### src/rtl/mpu_pkg.sv
// Shared definitions for the MPU operand-buffer loader.
//   MMU_SIZE   : tile edge in elements
//   BUFFER_CNT : tiles per operand buffer
//   ADDR_W     : operand buffer address width
//   BUFFER_A/B : buf_sel codes
//   loader_state_e : loader FSM states
package mpu_pkg;

  localparam int MMU_SIZE   = 10;
  localparam int BUFFER_CNT = 4;
  localparam int ADDR_W     = 9;
  localparam int IDX_W      = 5;
  localparam int DIM_W      = 8;

  localparam logic BUFFER_A = 1'b0;
  localparam logic BUFFER_B = 1'b1;

  typedef enum logic {
    ST_IDLE = 1'b0,
    ST_FILL = 1'b1
  } loader_state_e;

endpackage

### src/rtl/mpu_tile_walker.sv
// Row-major cell walker for one MMU_SIZE x MMU_SIZE tile.
// Ports:
//   clk, rst_n        : clock, synchronous active-low reset
//   start_i           : reset row/col to 0 and load base_i as running address
//   base_i            : first buffer address of the tile
//   step_i            : advance to the next cell
//   dim_x_i, dim_y_i  : matrix columns / rows (cells outside are padding)
//   addr_o            : buffer address of the current cell
//   data_cell_o       : current cell lies inside the matrix
//   last_cell_o       : current cell is (MMU_SIZE-1, MMU_SIZE-1)
module mpu_tile_walker import mpu_pkg::*; #(
  parameter int MMU_SIZE = mpu_pkg::MMU_SIZE,
  parameter int ADDR_W   = mpu_pkg::ADDR_W
) (
  input  logic              clk,
  input  logic              rst_n,
  input  logic              start_i,
  input  logic [ADDR_W-1:0] base_i,
  input  logic              step_i,
  input  logic [DIM_W-1:0]  dim_x_i,
  input  logic [DIM_W-1:0]  dim_y_i,
  output logic [ADDR_W-1:0] addr_o,
  output logic              data_cell_o,
  output logic              last_cell_o
);

  localparam int CNT_W = (MMU_SIZE > 1) ? $clog2(MMU_SIZE) : 1;
  localparam logic [CNT_W-1:0] LAST_IDX = CNT_W'(MMU_SIZE - 1);

  logic [CNT_W-1:0]  row_q, row_d;
  logic [CNT_W-1:0]  col_q, col_d;
  logic [ADDR_W-1:0] addr_q, addr_d;

  // The running address is simply incremented: row-major order within a
  // tile makes base + row*MMU_SIZE + col equal to base + cells walked.
  always_comb begin
    row_d  = row_q;
    col_d  = col_q;
    addr_d = addr_q;
    if (start_i) begin
      row_d  = '0;
      col_d  = '0;
      addr_d = base_i;
    end else if (step_i) begin
      addr_d = addr_q + ADDR_W'(1);
      if (col_q == LAST_IDX) begin
        col_d = '0;
        row_d = (row_q == LAST_IDX) ? '0 : row_q + CNT_W'(1);
      end else begin
        col_d = col_q + CNT_W'(1);
      end
    end
  end

  always_ff @(posedge clk) begin
    if (!rst_n) begin
      row_q  <= '0;
      col_q  <= '0;
      addr_q <= '0;
    end else begin
      row_q  <= row_d;
      col_q  <= col_d;
      addr_q <= addr_d;
    end
  end

  assign addr_o      = addr_q;
  assign data_cell_o = (DIM_W'(row_q) < dim_y_i) && (DIM_W'(col_q) < dim_x_i);
  assign last_cell_o = (row_q == LAST_IDX) && (col_q == LAST_IDX);

endmodule

### src/rtl/mpu_buffer_loader.sv
// Lays a dim_y x dim_x matrix from the frame decoder out as a full
// MMU_SIZE x MMU_SIZE tile in operand buffer A or B, zero-padding the
// cells outside the matrix. in_ready drops while padding so the decoder
// stalls until the next data cell.
// Ports:
//   clk, rst_n            : clock, synchronous active-low reset
//   load_i                : start pulse, latches buf_sel/idx/dims
//   buf_sel_i             : 0 = buffer A, 1 = buffer B
//   idx_a_i, idx_b_i      : target tile index for buffer A / B
//   dim_x_i, dim_y_i      : matrix columns / rows
//   data_in_i, data_valid_i : operand byte stream
//   abort_i               : cancel the current fill
//   in_ready_o            : data_in accepted this cycle
//   mem_we_a_o, mem_we_b_o, mem_addr_o, mem_wdata_o : registered write port
//   busy_o                : tile fill in progress
//   done_o                : pulse with the final tile write
//   load_err_o            : pulse after a rejected load or an abort
module mpu_buffer_loader import mpu_pkg::*; #(
  parameter int MMU_SIZE   = mpu_pkg::MMU_SIZE,
  parameter int BUFFER_CNT = mpu_pkg::BUFFER_CNT,
  parameter int ADDR_W     = mpu_pkg::ADDR_W
) (
  input  logic              clk,
  input  logic              rst_n,
  input  logic              load_i,
  input  logic              buf_sel_i,
  input  logic [IDX_W-1:0]  idx_a_i,
  input  logic [IDX_W-1:0]  idx_b_i,
  input  logic [DIM_W-1:0]  dim_x_i,
  input  logic [DIM_W-1:0]  dim_y_i,
  input  logic [7:0]        data_in_i,
  input  logic              data_valid_i,
  input  logic              abort_i,
  output logic              in_ready_o,
  output logic              mem_we_a_o,
  output logic              mem_we_b_o,
  output logic [ADDR_W-1:0] mem_addr_o,
  output logic [7:0]        mem_wdata_o,
  output logic              busy_o,
  output logic              done_o,
  output logic              load_err_o
);

  localparam int TILE_CELLS = MMU_SIZE * MMU_SIZE;

  loader_state_e     state_q;
  logic              sel_q;
  logic [DIM_W-1:0]  dim_x_q;
  logic [DIM_W-1:0]  dim_y_q;
  logic              mem_we_a_q;
  logic              mem_we_b_q;
  logic [ADDR_W-1:0] mem_addr_q;
  logic [7:0]        mem_wdata_q;
  logic              busy_q;
  logic              done_q;
  logic              load_err_q;

  logic [IDX_W-1:0]  idx_sel;
  logic              cfg_ok;
  logic              start;
  logic              cell_issue;
  logic [ADDR_W-1:0] base;
  logic [ADDR_W-1:0] walk_addr;
  logic              data_cell;
  logic              last_cell;

  always_comb begin
    idx_sel = (buf_sel_i == BUFFER_B) ? idx_b_i : idx_a_i;
    cfg_ok  = (int'(dim_x_i) <= MMU_SIZE) && (int'(dim_y_i) <= MMU_SIZE) &&
              (int'(idx_sel) < BUFFER_CNT);
    start   = (state_q == ST_IDLE) && load_i && cfg_ok;
    // Only evaluated on an accepted load; the walk itself just increments.
    base    = ADDR_W'(int'(idx_sel) * TILE_CELLS);
    // Pad cells always issue; data cells wait for a valid byte.
    cell_issue = (state_q == ST_FILL) && !abort_i && (!data_cell || data_valid_i);
  end

  mpu_tile_walker #(
    .MMU_SIZE (MMU_SIZE),
    .ADDR_W   (ADDR_W)
  ) u_walker (
    .clk         (clk),
    .rst_n       (rst_n),
    .start_i     (start),
    .base_i      (base),
    .step_i      (cell_issue),
    .dim_x_i     (dim_x_q),
    .dim_y_i     (dim_y_q),
    .addr_o      (walk_addr),
    .data_cell_o (data_cell),
    .last_cell_o (last_cell)
  );

  always_ff @(posedge clk) begin
    if (!rst_n) begin
      state_q     <= ST_IDLE;
      sel_q       <= BUFFER_A;
      dim_x_q     <= '0;
      dim_y_q     <= '0;
      mem_we_a_q  <= 1'b0;
      mem_we_b_q  <= 1'b0;
      mem_addr_q  <= '0;
      mem_wdata_q <= '0;
      busy_q      <= 1'b0;
      done_q      <= 1'b0;
      load_err_q  <= 1'b0;
    end else begin
      mem_we_a_q <= 1'b0;
      mem_we_b_q <= 1'b0;
      done_q     <= 1'b0;
      load_err_q <= 1'b0;
      if (state_q == ST_IDLE) begin
        // busy_q stays high through the done cycle and clears here.
        busy_q <= 1'b0;
        if (load_i) begin
          if (cfg_ok) begin
            state_q <= ST_FILL;
            sel_q   <= buf_sel_i;
            dim_x_q <= dim_x_i;
            dim_y_q <= dim_y_i;
            busy_q  <= 1'b1;
          end else begin
            load_err_q <= 1'b1;
          end
        end
      end else begin
        if (abort_i) begin
          state_q    <= ST_IDLE;
          busy_q     <= 1'b0;
          load_err_q <= 1'b1;
        end else begin
          if (load_i) begin
            load_err_q <= 1'b1;
          end
          if (cell_issue) begin
            mem_we_a_q  <= (sel_q == BUFFER_A);
            mem_we_b_q  <= (sel_q == BUFFER_B);
            mem_addr_q  <= walk_addr;
            mem_wdata_q <= data_cell ? data_in_i : 8'h00;
            if (last_cell) begin
              state_q <= ST_IDLE;
              done_q  <= 1'b1;
            end
          end
        end
      end
    end
  end

  assign in_ready_o  = (state_q == ST_IDLE) || data_cell;
  assign mem_we_a_o  = mem_we_a_q;
  assign mem_we_b_o  = mem_we_b_q;
  assign mem_addr_o  = mem_addr_q;
  assign mem_wdata_o = mem_wdata_q;
  // busy falls in the very cycle abort is seen, not one cycle later.
  assign busy_o      = busy_q && !((state_q == ST_FILL) && abort_i);
  assign done_o      = done_q;
  assign load_err_o  = load_err_q;

endmodule

### config.mk
export PLATFORM = ihp-sg13g2
export DESIGN_NAME = mpu_buffer_loader
export DESIGN_NICKNAME = d
export VERILOG_FILES = /design/src/rtl/mpu_pkg.sv /design/src/rtl/mpu_tile_walker.sv /design/src/rtl/mpu_buffer_loader.sv
export SDC_FILE = /design/constraint.sdc
export NUM_CORES = 1
export LEC_CHECK = 0
export ABC_AREA = 1
export BUFFER_PORTS_ARGS = -buffer_cell sg13g2_buf_4
export CORE_UTILIZATION = 25
export DETAILED_ROUTE_END_ITERATION = 8
export GPL_TIMING_DRIVEN = 0
export PLACE_DENSITY = 0.54
export SLEW_MARGIN = 15
export SYNTH_ARGS = -nofsm -noshare
export SYNTH_HDL_FRONTEND = slang
export SYNTH_SLANG_ARGS = --single-unit
### constraint.sdc
create_clock -name clk -period 1.1 [get_ports clk]
set_input_delay 0.22 -clock clk [delete_from_list [all_inputs] [get_ports clk]]
set_output_delay 0.22 -clock clk [all_outputs]
set_load 0.01 [all_outputs]
### ihp-sg13g2_excerpts/config.mk
# From ihp-sg13g2/config.mk (excerpt)
# The design's config.mk overrides what is set with ?=.
export DONT_USE_CELLS += \
sg13g2_lgcp_1 \
sg13g2_sighold \
sg13g2_slgcp_1 \
sg13g2_dfrbp_2
export IO_PLACER_V ?= Metal2
export IO_PLACER_H ?= Metal3
export MIN_ROUTING_LAYER    ?= Metal2
export MAX_ROUTING_LAYER    ?= Metal5
### ihp-sg13g2_excerpts/tech.lef
# From ihp-sg13g2/lef/sg13g2_tech.lef (excerpt)
LAYER Metal1
  TYPE ROUTING ;
  DIRECTION HORIZONTAL ;
  PITCH 0.42 ;
  WIDTH 0.16 ;
END Metal1
LAYER Metal2
  TYPE ROUTING ;
  DIRECTION VERTICAL ;
  PITCH 0.48 ;
  WIDTH 0.20 ;
END Metal2
LAYER Metal3
  TYPE ROUTING ;
  DIRECTION HORIZONTAL ;
  PITCH 0.42 ;
  WIDTH 0.20 ;
END Metal3
LAYER Metal4
  TYPE ROUTING ;
  DIRECTION VERTICAL ;
  PITCH 0.48 ;
  WIDTH 0.20 ;
END Metal4
LAYER Metal5
  TYPE ROUTING ;
  DIRECTION HORIZONTAL ;
  PITCH 0.42 ;
  WIDTH 0.20 ;
END Metal5
# From ihp-sg13g2/lef/sg13g2_stdcell.lef (excerpt)
SITE CoreSite
  CLASS CORE ;
  SIZE 0.48 BY 3.78 ;
END CoreSite
### ihp-sg13g2_excerpts/setRC.tcl
# From ihp-sg13g2/setRC.tcl (excerpt)
# kohm/um and pF/um, for estimates until the routed wires are extracted.
set_layer_rc -layer Metal2 -resistance 2.53519E-03 -capacitance 1.69121E-04
set_layer_rc -layer Metal3 -resistance 1.54329E-03 -capacitance 1.82832E-04
set_layer_rc -layer Metal4 -resistance 6.31424E-04 -capacitance 1.66454E-04
set_layer_rc -layer Metal5 -resistance 6.84051E-04 -capacitance 8.57431E-05
set_wire_rc -signal -resistance 2.07259E-03 -capacitance 1.73072E-04
set_wire_rc -clock -resistance 2.48603E-03 -capacitance 1.44812E-04
### ihp-sg13g2_excerpts/cells.lib
/* Excerpt of the cell library that the flow read, with its values unchanged. Cells: for some kinds
   of gate, the type with the most instances after synthesis of run 1. It also covers part of the
   worst setup path after layout of run 1. Delay tables are given for some arcs of that path. Other
   cells, attributes and tables are omitted. */
/* ihp-sg13g2/lib/sg13g2_stdcell_typ_1p20V_25C.lib */
library (sg13g2_stdcell_typ_1p20V_25C) {
  delay_model : table_lookup;
  capacitive_load_unit (1,pf);
  leakage_power_unit : "1pW";
  time_unit : "1ns";
  voltage_unit : "1V";
  nom_temperature : 25;
  nom_voltage : 1.2;
  operating_conditions (sg13g2_stdcell_typ_1p20V_25C) {
    process : 1;
    temperature : 25;
    voltage : 1.2;
  }
  lu_table_template (TIMING_DELAY_7x7ds1) {
    variable_1 : input_net_transition;
    variable_2 : total_output_net_capacitance;
  }
  cell (sg13g2_buf_8) {
    area : 23.5872;
    pin (X) {
      direction : "output";
      function : "A";
      timing () {
        related_pin : "A";
        timing_sense : positive_unate;
        timing_type : combinational;
        cell_rise (TIMING_DELAY_7x7ds1) {
          index_1 ("0.0186, 0.0966, 0.174, 0.3294, 0.6408, 1.263, 2.5074");
          index_2 ("0.001, 0.1872, 0.312, 0.5184, 0.864, 1.44, 2.4");
          values ( \
            "0.0558704, 0.128711, 0.172578, 0.244419, 0.365035, 0.565099, 0.898737", \
            "0.0936785, 0.167695, 0.211413, 0.283443, 0.403843, 0.604508, 0.938082", \
            "0.118276, 0.194256, 0.23788, 0.309986, 0.430223, 0.630608, 0.964049", \
            "0.153844, 0.234287, 0.277558, 0.348997, 0.468887, 0.668695, 1.00243", \
            "0.202884, 0.292883, 0.335451, 0.406911, 0.526009, 0.725633, 1.05896", \
            "0.269509, 0.377137, 0.419155, 0.489546, 0.608051, 0.806617, 1.13888", \
            "0.359444, 0.487487, 0.536873, 0.606497, 0.725066, 0.923544, 1.25452" \
          );
        }
      }
    }
    pin (A) {
      direction : "input";
      capacitance : 0.00856578;
    }
  }
  cell (sg13g2_dfrbpq_1) {
    area : 48.9888;
    cell_leakage_power : 510.516;
    pin (Q) {
      direction : "output";
      function : "IQ";
    }
    pin (CLK) {
      direction : "input";
      capacitance : 0.00276968;
    }
    pin (D) {
      direction : "input";
      capacitance : 0.00141962;
    }
    pin (RESET_B) {
      direction : "input";
      capacitance : 0.00508666;
    }
    ff (IQ,IQN) {
      clear : "RESET_B'";
      clocked_on : "CLK";
      next_state : "D";
    }
  }
  cell (sg13g2_inv_1) {
    area : 5.4432;
    cell_leakage_power : 63.0032;
    pin (Y) {
      direction : "output";
      function : "!(A)";
    }
    pin (A) {
      direction : "input";
      capacitance : 0.00286745;
    }
  }
  cell (sg13g2_nand2_1) {
    area : 7.2576;
    cell_leakage_power : 81.2456;
    pin (Y) {
      direction : "output";
      function : "!(A*B)";
    }
    pin (A) {
      direction : "input";
      capacitance : 0.00288593;
    }
    pin (B) {
      direction : "input";
      capacitance : 0.00297812;
    }
  }
  cell (sg13g2_nand4_1) {
    area : 10.8864;
    pin (Y) {
      direction : "output";
      function : "!(A*B*C*D)";
      timing () {
        related_pin : "D";
        timing_sense : negative_unate;
        timing_type : combinational;
        cell_fall (TIMING_DELAY_7x7ds1) {
          index_1 ("0.0186, 0.0966, 0.174, 0.3294, 0.6408, 1.263, 2.5074");
          index_2 ("0.001, 0.0234, 0.039, 0.0648, 0.108, 0.18, 0.3");
          values ( \
            "0.0829563, 0.26089, 0.383439, 0.585524, 0.924268, 1.4886, 2.429", \
            "0.108794, 0.289985, 0.412895, 0.615797, 0.954387, 1.51909, 2.45905", \
            "0.1265, 0.313436, 0.436884, 0.639755, 0.978807, 1.54337, 2.48389", \
            "0.15249, 0.354015, 0.480567, 0.684932, 1.02435, 1.58912, 2.53059", \
            "0.187634, 0.422377, 0.557601, 0.77073, 1.11463, 1.68012, 2.62139", \
            "0.228723, 0.531543, 0.685669, 0.918641, 1.28188, 1.86062, 2.80524", \
            "0.284925, 0.693449, 0.885356, 1.15815, 1.56272, 2.18255, 3.1595" \
          );
        }
      }
    }
    pin (A) {
      direction : "input";
      capacitance : 0.00287103;
    }
    pin (B) {
      direction : "input";
      capacitance : 0.00301034;
    }
    pin (C) {
      direction : "input";
      capacitance : 0.00302907;
    }
    pin (D) {
      direction : "input";
      capacitance : 0.00299934;
    }
  }
  cell (sg13g2_nor2_1) {
    area : 7.2576;
    cell_leakage_power : 82.9235;
    pin (Y) {
      direction : "output";
      function : "!(A+B)";
    }
    pin (A) {
      direction : "input";
      capacitance : 0.00304068;
    }
    pin (B) {
      direction : "input";
      capacitance : 0.00291906;
    }
  }
}
# --- After elaboration in Yosys (flattened, before gate mapping) ---
# Index checks and enable logic that the tools add are counted.
word_totals:
  register_bits: 57
  input_bits: 40
  wordCells: 73
classes:
  addsub: 3
  mul: 1
  order_cmp: 5
  eq_ne: 3
  muxes: 20
  n_bitwise: 5
  reduce_logical: 21
ops:
  columns: ["op", "n"]
  rows:
  - ["9-bit 2-to-1 mux", 2]
  - ["8-bit by 4-bit <= comparator with 1-bit output (second input constant)", 2]
  - ["4-bit by 8-bit < comparator with 1-bit output", 2]
  - ["1-bit 2-to-1 mux", 14]
  - ["1-bit logical AND", 10]
  - ["9-bit by 1-bit adder with 9-bit output (second input constant)", 1]
  - ["4-bit by 1-bit adder with 4-bit output (second input constant)", 2]
  - ["4-bit equality test (second input constant)", 2]
  - ["4-bit 2-to-1 mux", 2]
  - ["8-bit 2-to-1 mux", 1]
  - ["5-bit by 5-bit multiplier with 7-bit output (second input constant)", 1]
  - ["3-bit AND reduction", 2]
  - ["5-bit by 3-bit < comparator with 1-bit output (second input constant)", 1]
  - ["5-bit 2-to-1 mux", 1]
  - ["1-bit NOT", 5]
  - ["4-bit OR reduction", 1]
  - ["1-bit logical NOT", 3]
  - ["1-bit logical OR", 2]
  - ["2-bit != test (second input constant)", 1]
  - ["2-bit AND reduction", 1]
  - ["2-bit nonzero test", 1]
  - ["2-bit OR reduction", 1]

# --- Longest topological paths before layout ---
# Gate-level depths: netlist of run 1.
logic_depth:
  ltp_word: 8
  mapped_depth: 15
  depth_no_buf: 13

# --- Modules after synthesis ---
# From an unflattened synthesis of run 1, not the netlist that was laid out.
unflattened:
  cells_unflattened: 374
  area_unflattened_um2: 5566.2
by_module_without_submodules:
  columns: ["module", "instances", "cells_each", "area_per_inst_um2", "seq_area_each_um2"]
  rows:
  - ["mpu_buffer_loader", 1, 240, 3705.0, 1959.6]
  - ["mpu_tile_walker", 1, 134, 1861.2, 832.8]

# --- Worst setup path before layout of run 1 ---
# No wires, ideal clock.
synth_timing:
  kind: "register to register"
  start: "reg u_walker.row_q[1]"
  end: "reg u_walker.addr_q[8], in the netlist u_walker.addr_o[8]"
  t_arrival_ps: 1069
  required_ps: 973
  path_slack_ps: -95
  path_stages_with_launch: 16
  synth_period_minus_slack_ps: 1195
  path_cell_list: "dfrbpq_1 inv_2 nor2_1 nor2_1 nand2_1 nand2_2 nand2_2 nand2_2 nand3_1 buf_4 nand2_2 buf_8 buf_8 nor2_2 nor2_1 a21oi_1"
synth_via:
  elab_chain_cells: 6
synth_lines:
  columns: ["item", "line", "text"]
  rows:
  - ["start, declared", "mpu_tile_walker.sv:30", "logic [CNT_W-1:0] row_q, row_d;"]
  - ["start signal, assigned", "mpu_tile_walker.sv:61", "row_q <= row_d;"]
  - ["4-bit by 8-bit < comparator with 1-bit output", "mpu_tile_walker.sv:68", "assign data_cell_o = (DIM_W'(row_q) < dim_y_i) && (DIM_W'(col_q) < dim_x_i);"]
  - ["1-bit logical AND", "mpu_tile_walker.sv:68", null]
  - ["1-bit logical NOT", "mpu_buffer_loader.sv:75", "cell_issue = (state_q == ST_FILL) && !abort_i && (!data_cell || data_valid_i);"]
  - ["1-bit logical OR", "mpu_buffer_loader.sv:75", null]
  - ["1-bit logical AND", "mpu_buffer_loader.sv:75", null]
  - ["2-bit nonzero test (no source line)", null, null]
  - ["end signal, assigned", "mpu_tile_walker.sv:63", "addr_q <= addr_d;"]
  - ["end, declared", "mpu_tile_walker.sv:32", "logic [ADDR_W-1:0] addr_q, addr_d;"]
# No other way between the ends.
# A chain may end at the register's enable or synchronous reset.

# --- Worst setup path in the final report of run 1 ---
layout_timing:
  start: "reg dim_x_q[4]"
  end: "reg mem_wdata_q[5], in the netlist mem_wdata_o[5]"
layout_via:
  elab_chain_cells: 6
  word_cells_on_any_way: 7
layout_lines:
  columns: ["item", "line", "text"]
  rows:
  - ["start, declared", "mpu_buffer_loader.sv:48", "logic [DIM_W-1:0] dim_x_q;"]
  - ["start signal, assigned", "mpu_buffer_loader.sv:119", "dim_x_q <= dim_x_i;"]
  - ["4-bit by 8-bit < comparator with 1-bit output *", "mpu_tile_walker.sv:68", null]
  - ["1-bit logical AND *", "mpu_tile_walker.sv:68", null]
  - ["1-bit logical NOT", "mpu_buffer_loader.sv:75", null]
  - ["1-bit logical OR", "mpu_buffer_loader.sv:75", null]
  - ["1-bit logical AND", "mpu_buffer_loader.sv:75", null]
  - ["3-bit AND reduction (no source line)", null, null]
  - ["end signal, assigned", "mpu_buffer_loader.sv:139", "mem_wdata_q <= data_cell ? data_in_i : 8'h00;"]
  - ["end, declared", "mpu_buffer_loader.sv:53", "logic [7:0] mem_wdata_q;"]
# Every way passes the cells marked *; elsewhere a longest branch is shown, timed or not.

# --- The excerpt's cells in the synthesized netlist of run 1 ---
synth_cell_usage:
  columns: ["cell_type", "n", "area_um2"]
  rows:
  - ["dfrbpq_1", 57, 2792.4]
  - ["nand2_1", 47, 341.1]
  - ["inv_1", 46, 250.4]
  - ["nor2_1", 44, 319.3]
  - ["nand4_1", 7, 76.2]
  - ["buf_8", 4, 94.3]
  - ["other types (22)", 181, 1745.4]
  - ["total", 386, 5619.2]

# --- Worst setup path after layout of run 1, arc by arc ---
# Loads are pin plus wire capacitance. Wire resistance can move a delay away from a plain table lookup.
layout_path_start:
  kind: "register to register"
  launch_clock_arrival_ns: 0.2932
layout_arcs:
  columns: ["cell_type", "pins", "edges", "wire_delay_in_ns", "input_slew_ns", "fanout", "load_cap_pF", "arc_delay_ns"]
  rows:
  - ["dfrbpq_1", "CLK -> Q", "rise -> fall", 0.0000, 0.0265, 1, 0.0080, 0.1752]
  - ["inv_2", "A -> Y", "fall -> rise", 0.0001, 0.0335, 2, 0.0098, 0.0345]
  - ["nand4_1", "D -> Y", "rise -> fall", 0.0001, 0.0288, 1, 0.0207, 0.2427]
  - ["nor2_2", "B -> Y", "fall -> rise", 0.0006, 0.2512, 1, 0.0072, 0.1008]
  - ["nand2_2", "B -> Y", "rise -> fall", 0.0001, 0.0823, 2, 0.0149, 0.0865]
  - ["buf_8", "A -> X", "fall -> fall", 0.0002, 0.0596, 2, 0.0228, 0.0902]
  - ["nand3_1", "A -> Y", "fall -> rise", 0.0004, 0.0251, 2, 0.0154, 0.0696]
  - ["buf_8", "A -> X", "rise -> rise", 0.0002, 0.0805, 2, 0.0164, 0.0919]
  - ["nand2_2", "A -> Y", "rise -> fall", 0.0002, 0.0244, 2, 0.0280, 0.0891]
  - ["buf_16", "A -> X", "fall -> fall", 0.0006, 0.1000, 8, 0.0608, 0.1116]
  - ["nor2_2", "B -> Y", "fall -> rise", 0.0013, 0.0293, 2, 0.0160, 0.0806]
  - ["inv_4", "A -> Y", "rise -> fall", 0.0002, 0.0853, 2, 0.0147, 0.0417]
  - ["buf_8", "A -> X", "fall -> fall", 0.0002, 0.0276, 8, 0.0432, 0.0817]
  - ["o21ai_1", "A2 -> Y", "fall -> rise", 0.0014, 0.0309, 1, 0.0047, 0.0896]
layout_path_end:
  t_arrival_ns: 1.6845
  required_ns: 1.2567
  path_slack_ns: -0.4277

==> results of run 1 <==
==> layer usage <==
metal / GRT usage [%] / wire length, um
Metal2: 12.96 / 7004
Metal3: 9.200 / 6173
Metal4: 0 / 66
Metal5: 0 / 0
==> stage by stage <==
step                      instance area, um2  setup TNS, ps  std cells  util [%]  hold WS (ps)
final                                   8818         -16090        596     40.07         109.9
after floorplan                         6082          -2037        442         -         231.6
after CTS                               8676         -15510        595     39.43         102.7
after detailed placement                7105         -47500        522     32.29         244.4
after global routing                    8818         -21590        596     40.07         99.97
after global placement                  6967         -18840        503     31.66         238.9
==> Yosys cell counts (all sizes together), types with 4 or more instances <==
master and count:
nand2b 4, nand2 55, nand4 7, a21oi 33
buf 14, inv 59, dfrbpq 57, nor2 49
o21ai 36, nor3 20, nand3 31, nor2b 6
xnor2 8
==> what timing repair did <==
item | CTS | global route
resized for setup | 63 | 22
setup buffers | 44 | 13
pin swaps | 20 | 18
hold buffers | 0 | 0
endpoints found under the setup margin | 56 | 57
==> tightest hold or removal path: stages <==
cell and delay [ps]:
buf_4 70, a21oi_1 50, nor3_1 40
==> registers in the layout, summed over array words and instances, names as in the netlist <==
| register | count |
|---|---|
| done_o | 1 |
| mem_wdata_o | 8 |
| u_walker.addr_o | 9 |
| u_walker.row_q | 4 |
| dim_x_q | 8 |
| sel_q | 1 |
| load_err_o | 1 |
| mem_addr_o | 9 |
| mem_we_a_o | 1 |
| dim_y_q | 8 |
| state_q | 1 |
| u_walker.col_q | 4 |
| mem_we_b_o | 1 |
| busy_q | 1 |
==> power by group through the flow <==
stage	clock (W)	combinational (W)	sequential (W)
after floorplan	0	0.0000984	0.00283
after global placement	0	0.000201	0.00283
after detailed placement	0	0.000212	0.00283
after CTS	0.00316	0.000223	0.00281
after global routing	0.00326	0.000258	0.00281
final	0.00310	0.000232	0.00281
==> worst paths after layout <==
path / depth (start not counted) / slack, ps / end / start
setup / recovery: 13 / -430 / mem_wdata_o[5] / dim_x_q[4]
hold / removal: 3 / 110 / load_err_o / load_i
setup reg to reg: 13 / -430 / mem_wdata_o[5] / dim_x_q[4]
hold reg to reg: 1 / 260 / mem_we_a_o / sel_q
==> kinds of logic after synthesis <==
| family | Yosys count | synth area share (%) |
|---|---|---|
| and+or+nand+nor | 175 | 26.48 |
| xor gates and xnor gates | 9 | 2.325 |
| other | 1 | 0.1292 |
| AOI/OAI and AO/OA | 71 | 11.66 |
| buffers and inverters | 73 | 9.719 |
| DFF | 57 | 49.69 |
==> final cells by class <==
cell class | instances | area share, %
tie cells | 57 | 4.691
clock inverters | 7 | 0.4321
clock buffers | 24 | 9.074
flip-flops and latches | 57 | 31.79
multi-input cells | 255 | 27.24
inverters | 59 | 4.033
repair buffers | 125 | 20.23
plain buffers | 12 | 2.510
==> placed cells by master (no fill, tap or decap), types with 22 or more instances in the layout <==
| cell | Yosys | layout |
|---|---|---|
| a21oi_1 | 32 | 27 |
| o21ai_1 | 36 | 36 |
| nand2_1 | 47 | 44 |
| buf_4 | 4 | 66 |
| nor2_1 | 44 | 27 |
| buf_1 | 5 | 49 |
| nor2_2 | 5 | 22 |
| tiehi | 1 | 57 |
| inv_1 | 46 | 51 |
| dfrbpq_1 | 57 | 51 |
| buf_16 | 0 | 24 |
| nand3_1 | 31 | 31 |
==> results.toml, run 1 <==
[global_route]
antenna_found_initial = 0
grt_pass1_vias = 3230
grt-ovfl-total = 0
grt_max_degree = 17
grt_pass1_wl_mm = 20.79
grtUsageTotal_pct = 5.451

[placed_design]
port_buffers = 61
dp_hpwl_mm = 9.900
globalplace.congestion = 0.5013
dp_slack_ps = -1110

[timing]
worst_pin_slew_ps = 588.8
worst_slack_ps = -427.7
hold_viol = 0
period_needed_ps = 1528
setup_viol = 48
slew_headroom_pct = 76.52
finClkSkew_ps = 6.748
maxSlewViolCount = 0
max_freq_mhz = 654.6
min_period_over_period_pct = 138.9
drv_fanout = 1
grt_setup_unrepaired = "true"

[routing]
drt-total-wl_mm = 13.24
via_count = 3028
viasPerCell = 5.081
first_iter_violations = 145
ant_nets = 0
wire_per_inst_um = 22.22
drtPass1Iterations = 4
drc = 0

[power_and_ir_drop]
ir_worst_vdd_uv = 14620
power_frac_clock_pct = 50.5
powerDensity_nw_per_um2 = 696.8
power.internal_w = 0.005186
p_total_w = 0.006144
p_sw_w = 0.0009576
pwr-share-comb_pct = 3.8
switching_share_pct = 15.58
power_frac_seq_pct = 45.7
p_leak_nw = 888.2

[synthesis]
ys_warn_count = 1
synth_area_leaders = "dfrbpq_1 (50%), nand2_1 (6.1%), o21ai_1 (5.8%), nor2_1 (5.7%), a21oi_1 (5.2%)"
yosysSeqAreaShare_pct = 49.69
yosysTopAreaCell = "dfrbpq_1"
syn_area_um2 = 5619
post_synth.cell_area_avg_um2 = 14.56
synth_cell_types = 28
synthCells = 386
ys_ff_latch = 57
synth_top_area_share_pct = 49.69
ys.flop_type = "dfrbpq_1"

[worst_setup_path]
cp-start-kind = "register"
crit_family = "simple AND/OR/NAND/NOR gates"
worstPathCellList = "inv_2 > nand4_1 > nor2_2 > nand2_2 > buf_8 > nand3_1 > buf_8 > nand2_2 > buf_16 > nor2_2 > inv_4 > buf_8 > o21ai_1"
end_kind = "register"
cp_num_buf_inv = 6
path_class = "register to register"
cp_data_required_time_ps = 1260
cp_slowest_stage_delay_ps = 240
worstPathMaxFanout = 8
arrival_ps = 1680
cpMostUsedCell = "buf_8"
worst_path_max_delay_cell = "nand4_1"

[layout]
regArea_um2 = 2803
nets = 624
synthToLayoutAreaGrowth_pct = 56.93
multiInputGateArea_um2 = 2402
fillers = 1384
antennaDiodeCount = 0
drive_gt1_share_pct = 30.20

[floorplan]
dieArea_um2 = 34200
well_tap_count = 0
dieHeight_um = 184.9
coreArea_um2 = 22010
start_util_pct = 25.53
ios = 63
core.rowCount = 39
die_w_um = 184.9

[clock_network]
cts_tree = "done"
root_buffer = "buf_8"
clockBufferDepth = 2
insertion_delay_ps = 290
cts_max_level = 4
cts.sinks = 57
path_clk_slew_ps = 30
cts_buffers = 17

[run_status]
status = "complete, but fails checks"
violations = "max-fanout violations, negative setup slack"

[hold_path]
hold_class = "input pin to register"

[job]
maxCapViolCount = 0
Note: power is estimated with default switching activity, not from simulation.
==> run 2, diff against run 1 <==
RECOVER_POWER = 50   (was default)
==> run 2 against run 1 <==
- the flow still finishes with violations (max-fanout violations, negative setup slack)
- clock skew about the same
- non-clock buffer count unchanged
- die area stayed put
- routed wire length down 0.11%
- combinational power hardly changed
- clock-buffer cell count is the same
- sequential power hardly changed
- critical path depth unchanged
- highest routed layer unchanged
- global-route usage is the same
- clock power about the same
- critical path type unchanged
- hold slack barely moved
- core utilization down 0.16 points
- largest power group unchanged
==> results.toml, run 2 (synthesized netlist as in run 1, its figures left out) <==
[run_status]
status = "complete, but fails checks"
violations = "max-fanout violations, negative setup slack"

[worst_setup_path]
worstPathCellList = "inv_2 > nand4_1 > nor2_2 > nand2_2 > buf_8 > nand3_1 > buf_8 > nand2_2 > buf_16 > nor2_2 > inv_4 > buf_8 > o21ai_1"
worstPathMaxFanout = 8
worst_path_max_delay_cell = "nand4_1"
cp-start-kind = "register"
cp_data_required_time_ps = 1260
cpMostUsedCell = "buf_8"
end_kind = "register"
cp_slowest_stage_delay_ps = 240
arrival_ps = 1690
path_class = "register to register"

[clock_network]
cts_buffers = 17
cts.sinks = 57
root_buffer = "buf_8"
cts_max_level = 4
cts_tree = "done"
insertion_delay_ps = 290
path_clk_slew_ps = 30
clockBufferDepth = 2

[timing]
max_freq_mhz = 652.4
setup_viol = 48
period_needed_ps = 1533
drv_fanout = 1
holdWs_ps = 110.3
hold_viol = 0
finClkSkew_ps = 6.487
tns_ps = -16190
slew_headroom_pct = 75.84
maxSlewViolCount = 0
worst_slack_ps = -432.8
grt_setup_unrepaired = "true"
worst_pin_slew_ps = 605.8
min_period_over_period_pct = 139.3

[layout]
drive_gt1_share_pct = 27.68
final_cell_mix = "tiehi (57), buf_1 (54), inv_1 (51), buf_4 (51), dfrbpq_1 (51)"
final_common_cell = "tiehi"
nets = 624
antennaDiodeCount = 0
fillers = 1387
layout.cells.non_filler = 596
synthToLayoutAreaGrowth_pct = 56.28

[global_route]
grt_max_degree = 17
grt_pass1_wl_mm = 20.79
grtUsageTotal_pct = 5.451
grt_pass1_vias = 3230
antenna_found_initial = 0
grt-ovfl-total = 0

[routing]
wire_per_inst_um = 22.20
drt-total-wl_mm = 13.23
first_iter_violations = 135
dr_wl_metal3_mm = 6.124
ant_nets = 0
viasPerCell = 5.072
drc = 0
route.metal4.wl_um = 81
drtPass1Iterations = 4
wirelength_metal2_mm = 7.024
via_count = 3023

[floorplan]
dieHeight_um = 184.9
ios = 63
core.rowCount = 39
coreArea_um2 = 22010
start_util_pct = 25.53
well_tap_count = 0
dieArea_um2 = 34200
die_w_um = 184.9

[placed_design]
port_buffers = 61
globalplace.congestion = 0.5013
dp_hpwl_mm = 9.900
dp.cells = 522

[power_and_ir_drop]
powerDensity_nw_per_um2 = 699.8
p_leak_nw = 887.4
ir_worst_vdd_uv = 14610
p_total_w = 0.006146

[hold_path]
hold_class = "input pin to register"

[job]
maxCapViolCount = 0
## run 2: cell count changes in the layout (fill, tap and decap cells not counted), sizes merged
| cell | change |
|---|---|
| dlygate4sd2 | +10 |
| buf | -10 |
## run 2: critical path, delay by kind of cell (launching register included)
| family | cells | cell delay, ps |
|---|---|---|
| AND/OR/NAND/NOR | 6 | 670 |
| buffers and inverters | 6 | 440 |
| flip-flops | 1 | 180 |
| AO/OA/AOI/OAI | 1 | 90 |
## run 2: metrics by stage
step / utilization [%] / area, um2 / setup slack [ps]
after floorplan: - / 6082 / -61.03
after global placement: 31.66 / 6967 / -399.7
after detailed placement: 32.29 / 7105 / -1110
after CTS: 39.43 / 8676 / -426.3
after global routing: 39.90 / 8782 / -572.5
final: 39.90 / 8782 / -432.8
## run 2: path summary, 6_finish.rpt
path                                 start        endpoint  slack, ps  cells past startpoint
worst max register to register  dim_x_q[4]  mem_wdata_o[5]       -430                     13
worst min register to register       sel_q      mem_we_a_o        260                      1
worst min-delay path                load_i      load_err_o        110                      3
worst max-delay path            dim_x_q[4]  mem_wdata_o[5]       -430                     13
## run 2: routing by layer
| metal | share of wire, % | track usage [%] |
|---|---|---|
| Metal2 | 53 | 12.96 |
| Metal3 | 46 | 9.200 |
| Metal5 | 0 | 0 |
| Metal4 | 0.61 | 0 |
## run 2: report_power, final
group | total (W) | internal [W] | switching [W]
combinational | 0.000231 | 0.000113 | 0.000118
clock | 0.00310 | 0.00226 | 0.000842
sequential | 0.00281 | 0.00281 | 0.000000400
## run 2: area by class of cell
cell class | instances | area [um2] | area share (%)
tie cells | 57 | 413.7 | 4.711
multi-input cells | 255 | 2402 | 27.36
clock inverters | 7 | 38.10 | 0.4339
plain buffers | 12 | 221.4 | 2.521
repair buffers | 125 | 1747 | 19.90
flip-flops and latches | 57 | 2803 | 31.92
clock buffers | 24 | 800.2 | 9.112
inverters | 59 | 355.6 | 4.050
## run 2: timing repair
item | CTS | global route
gates resized for setup | 63 | 22
setup buffers | 44 | 13
hold buffers | 0 | 0
pin swaps | 20 | 18
endpoints found under the setup margin | 56 | 57
endpoints found under the hold margin | 0 | 0
==> run 3, diff against run 2 <==
SYNTH_HIERARCHICAL = 1   (was default)
==> run 3 against run 2 <==
- critical path type unchanged
- power hardly changed
- non-clock buffer count increased by 8
- die area is 0.76% lower
- the run still ends with max-fanout violations, negative setup slack unresolved
- sequential power about the same
- register-to-register slack worse by 220 ps
- area after synthesis shrank 0.94%
- global-route usage is 0.30 points lower
- fmax decreased by 12%
==> results.toml, run 3 <==
[clock_network]
cts_buffers = 17
insertion_delay_ps = 290
cts_tree = "done"
cts.sinks = 57
root_buffer = "buf_8"
clockBufferDepth = 2
cts_max_level = 4
path_clk_slew_ps = 30

[layout]
final_common_cell = "buf_1"
nets = 621
antennaDiodeCount = 0
fillers = 1355
final_cell_mix = "buf_1 (58), tiehi (57), buf_4 (52)"
synthToLayoutAreaGrowth_pct = 62.09
drive_gt1_share_pct = 29.85

[global_route]
grt_max_degree = 17
grt-ovfl-total = 0
grt_pass1_vias = 3090
grtUsageTotal_pct = 5.153
grt_pass1_wl_mm = 19.58
antenna_found_initial = 0

[floorplan]
ios = 63
coreArea_um2 = 21940
well_tap_count = 0
core.rowCount = 39
die_w_um = 184.2
start_util_pct = 25.38
dieArea_um2 = 33940
dieHeight_um = 184.2

[synthesis]
synth_cell_types = 33
syn_area_um2 = 5567
yosysMostFrequentCell = "dfrbpq_1"
synth_area_leaders = "dfrbpq_1 (50%), nand2_1 (6.4%), inv_1 (5.5%), o21ai_1 (5.2%), a21oi_1 (4.9%)"
yosysTopAreaCell = "dfrbpq_1"
post_synth.cell_area_avg_um2 = 14.88
ys_ff_latch = 57
ys_warn_count = 4
yosys-top-cells-count = "dfrbpq_1 (57), inv_1 (56), nand2_1 (49)"
yosysSeqAreaShare_pct = 50.17
synth_top_area_share_pct = 50.17
ys.flop_type = "dfrbpq_1"
synthCells = 374

[timing]
drv_fanout = 1
maxSlewViolCount = 0
slew_headroom_pct = 91.53
period_needed_ps = 1751
min_period_over_period_pct = 159.2
worst_slack_ps = -651.1
grt_setup_unrepaired = "true"
hold_viol = 0
max_freq_mhz = 571.1
setup_viol = 39
tns_ps = -19990
worst_pin_slew_ps = 212.5
holdWs_ps = 106.2
finClkSkew_ps = 7.385

[run_status]
violations = "max-fanout violations, negative setup slack"
status = "complete, but fails checks"

[routing]
wirelength_metal2_mm = 6.710
via_count = 3007
wire_per_inst_um = 21.62
drt-total-wl_mm = 12.82
dr_wl_metal3_mm = 5.719
viasPerCell = 5.071
drtPass1Iterations = 4
route.metal4.wl_um = 392
drc = 0
first_iter_violations = 123
ant_nets = 0

[worst_setup_path]
cpMostUsedCell = "nor2_2"
end_kind = "register"
cp_num_buf_inv = 8
cp_slowest_stage_delay_ps = 190
arrival_ps = 1910
cp_data_required_time_ps = 1250
crit_family = "buffers and inverters"
worst_path_max_delay_cell = "dfrbpq_2"
path_class = "register to register"
cp-start-kind = "register"
worstPathMaxFanout = 4
worstPathCellList = "inv_2 > a22oi_1 > o21ai_1 > a221oi_1 > a21oi_2 > buf_8 > inv_4 > nor2_2 > nor2b_2 > buf_8 > buf_16 > buf_16 > buf_16 > nand2_2 > nor2_2 > inv_2 > nor2_2 > nor2_2 > nor4_2"

[power_and_ir_drop]
powerDensity_nw_per_um2 = 681.7
ir_worst_vdd_uv = 15830
p_leak_nw = 881.2
p_total_w = 0.006151

[placed_design]
port_buffers = 61
dp_hpwl_mm = 9.352
globalplace.congestion = 0.4922

[job]
maxCapViolCount = 0

[hold_path]
hold_class = "input pin to register"
[run 3: cell count changes after synthesis, moves of 3 or more]
cell and change:
inv_1 +10, nand3_1 -3, nor2_2 +7, a22oi_1 +8
nor2_1 -13, buf_4 -3, inv_2 -12, o21ai_1 -4
nand2_2 -5, nor3_1 -8, and3_1 +8, nand4_1 -7
[run 3: report_power, final]
group | total, W | switching (W) | internal [W]
clock network | 0.00309 | 0.000828 | 0.00226
registers | 0.00281 | 0.000000198 | 0.00281
logic | 0.000250 | 0.000129 | 0.000121
[run 3: through the flow]
step / cells / utilization [%] / instance area [um2] / setup slack [ps]
2_1_floorplan: 430 / - / 6082 / -357.7
3_3_place_gp: 491 / 31.76 / 6967 / -646.7
3_5_place_dp: 506 / 32.26 / 7076 / -1299
4_1_cts: 587 / 40.11 / 8798 / -640.1
5_1_grt: 593 / 41.13 / 9023 / -792.1
6_report: 593 / 41.13 / 9023 / -651.1
[run 3: worst register-to-register path, stage by stage, from the launching register on]
cell,delay [ps]
dfrbpq_2,190
inv_2,50
a22oi_1,80
o21ai_1,70
a221oi_1,180
a21oi_2,90
buf_8,100
inv_4,20
nor2_2,40
nor2b_2,90
buf_8,100
buf_16,60
buf_16,60
buf_16,60
nand2_2,60
nor2_2,100
inv_2,50
nor2_2,80
nor2_2,50
nor4_2,80
[run 3: cell type report]
| class | count | area, um2 | share of cell area (%) |
|---|---|---|---|
| Clock buffer | 24 | 800.2 | 8.868 |
| Buffer | 10 | 188.7 | 2.091 |
| Inverter | 59 | 399.2 | 4.424 |
| Multi-Input combinational cell | 242 | 2404 | 26.64 |
| Tie cell | 59 | 428.2 | 4.746 |
| Sequential cell | 57 | 2805 | 31.09 |
| Timing Repair Buffer | 135 | 1960 | 21.72 |
| Clock inverter | 7 | 38.10 | 0.4223 |
[run 3: cells by family (layout without fill, tap and decap cells)]
| logic type | after synthesis | in the layout | share of synthesized area [%] |
|---|---|---|---|
| AND/OR/NAND/NOR | 159 | 159 | 25.10 |
| AO/OA/AOI/OAI | 75 | 75 | 12.90 |
| buffers and inverters | 72 | 235 | 9.355 |
| flip-flops | 57 | 57 | 50.17 |
| XOR/XNOR | 8 | 8 | 2.086 |
| other | 3 | 59 | 0.3912 |
[run 3: routing by layer]
metal	vias up	part of all wire, %	global-route usage (%)
Metal4	0	3.1	0
Metal1	1632	-	-
Metal5	-	0	0
Metal3	58	45	8.302
Metal2	1317	52	12.77
[run 3: final timing paths]
check / startpoint / end / slack, ps / depth (start not counted)
worst min-delay path: data_in_i[6] / mem_wdata_o[6] / 110 / 3
worst max-delay path: u_walker/col_q[1] / u_walker/col_q[3] / -650 / 19
worst max register to register: u_walker/col_q[1] / u_walker/col_q[3] / -650 / 19
worst min register to register: sel_q / mem_we_a_o / 270 / 1
[run 3: repair_timing]
item                                    4_1_cts  5_1_grt
setup buffers                                67       22
hold buffers                                  0        0
pin swaps                                    35       36
gates resized for setup                      81       34
endpoints found under the setup margin       58       56
hold endpoints to repair                      0        0
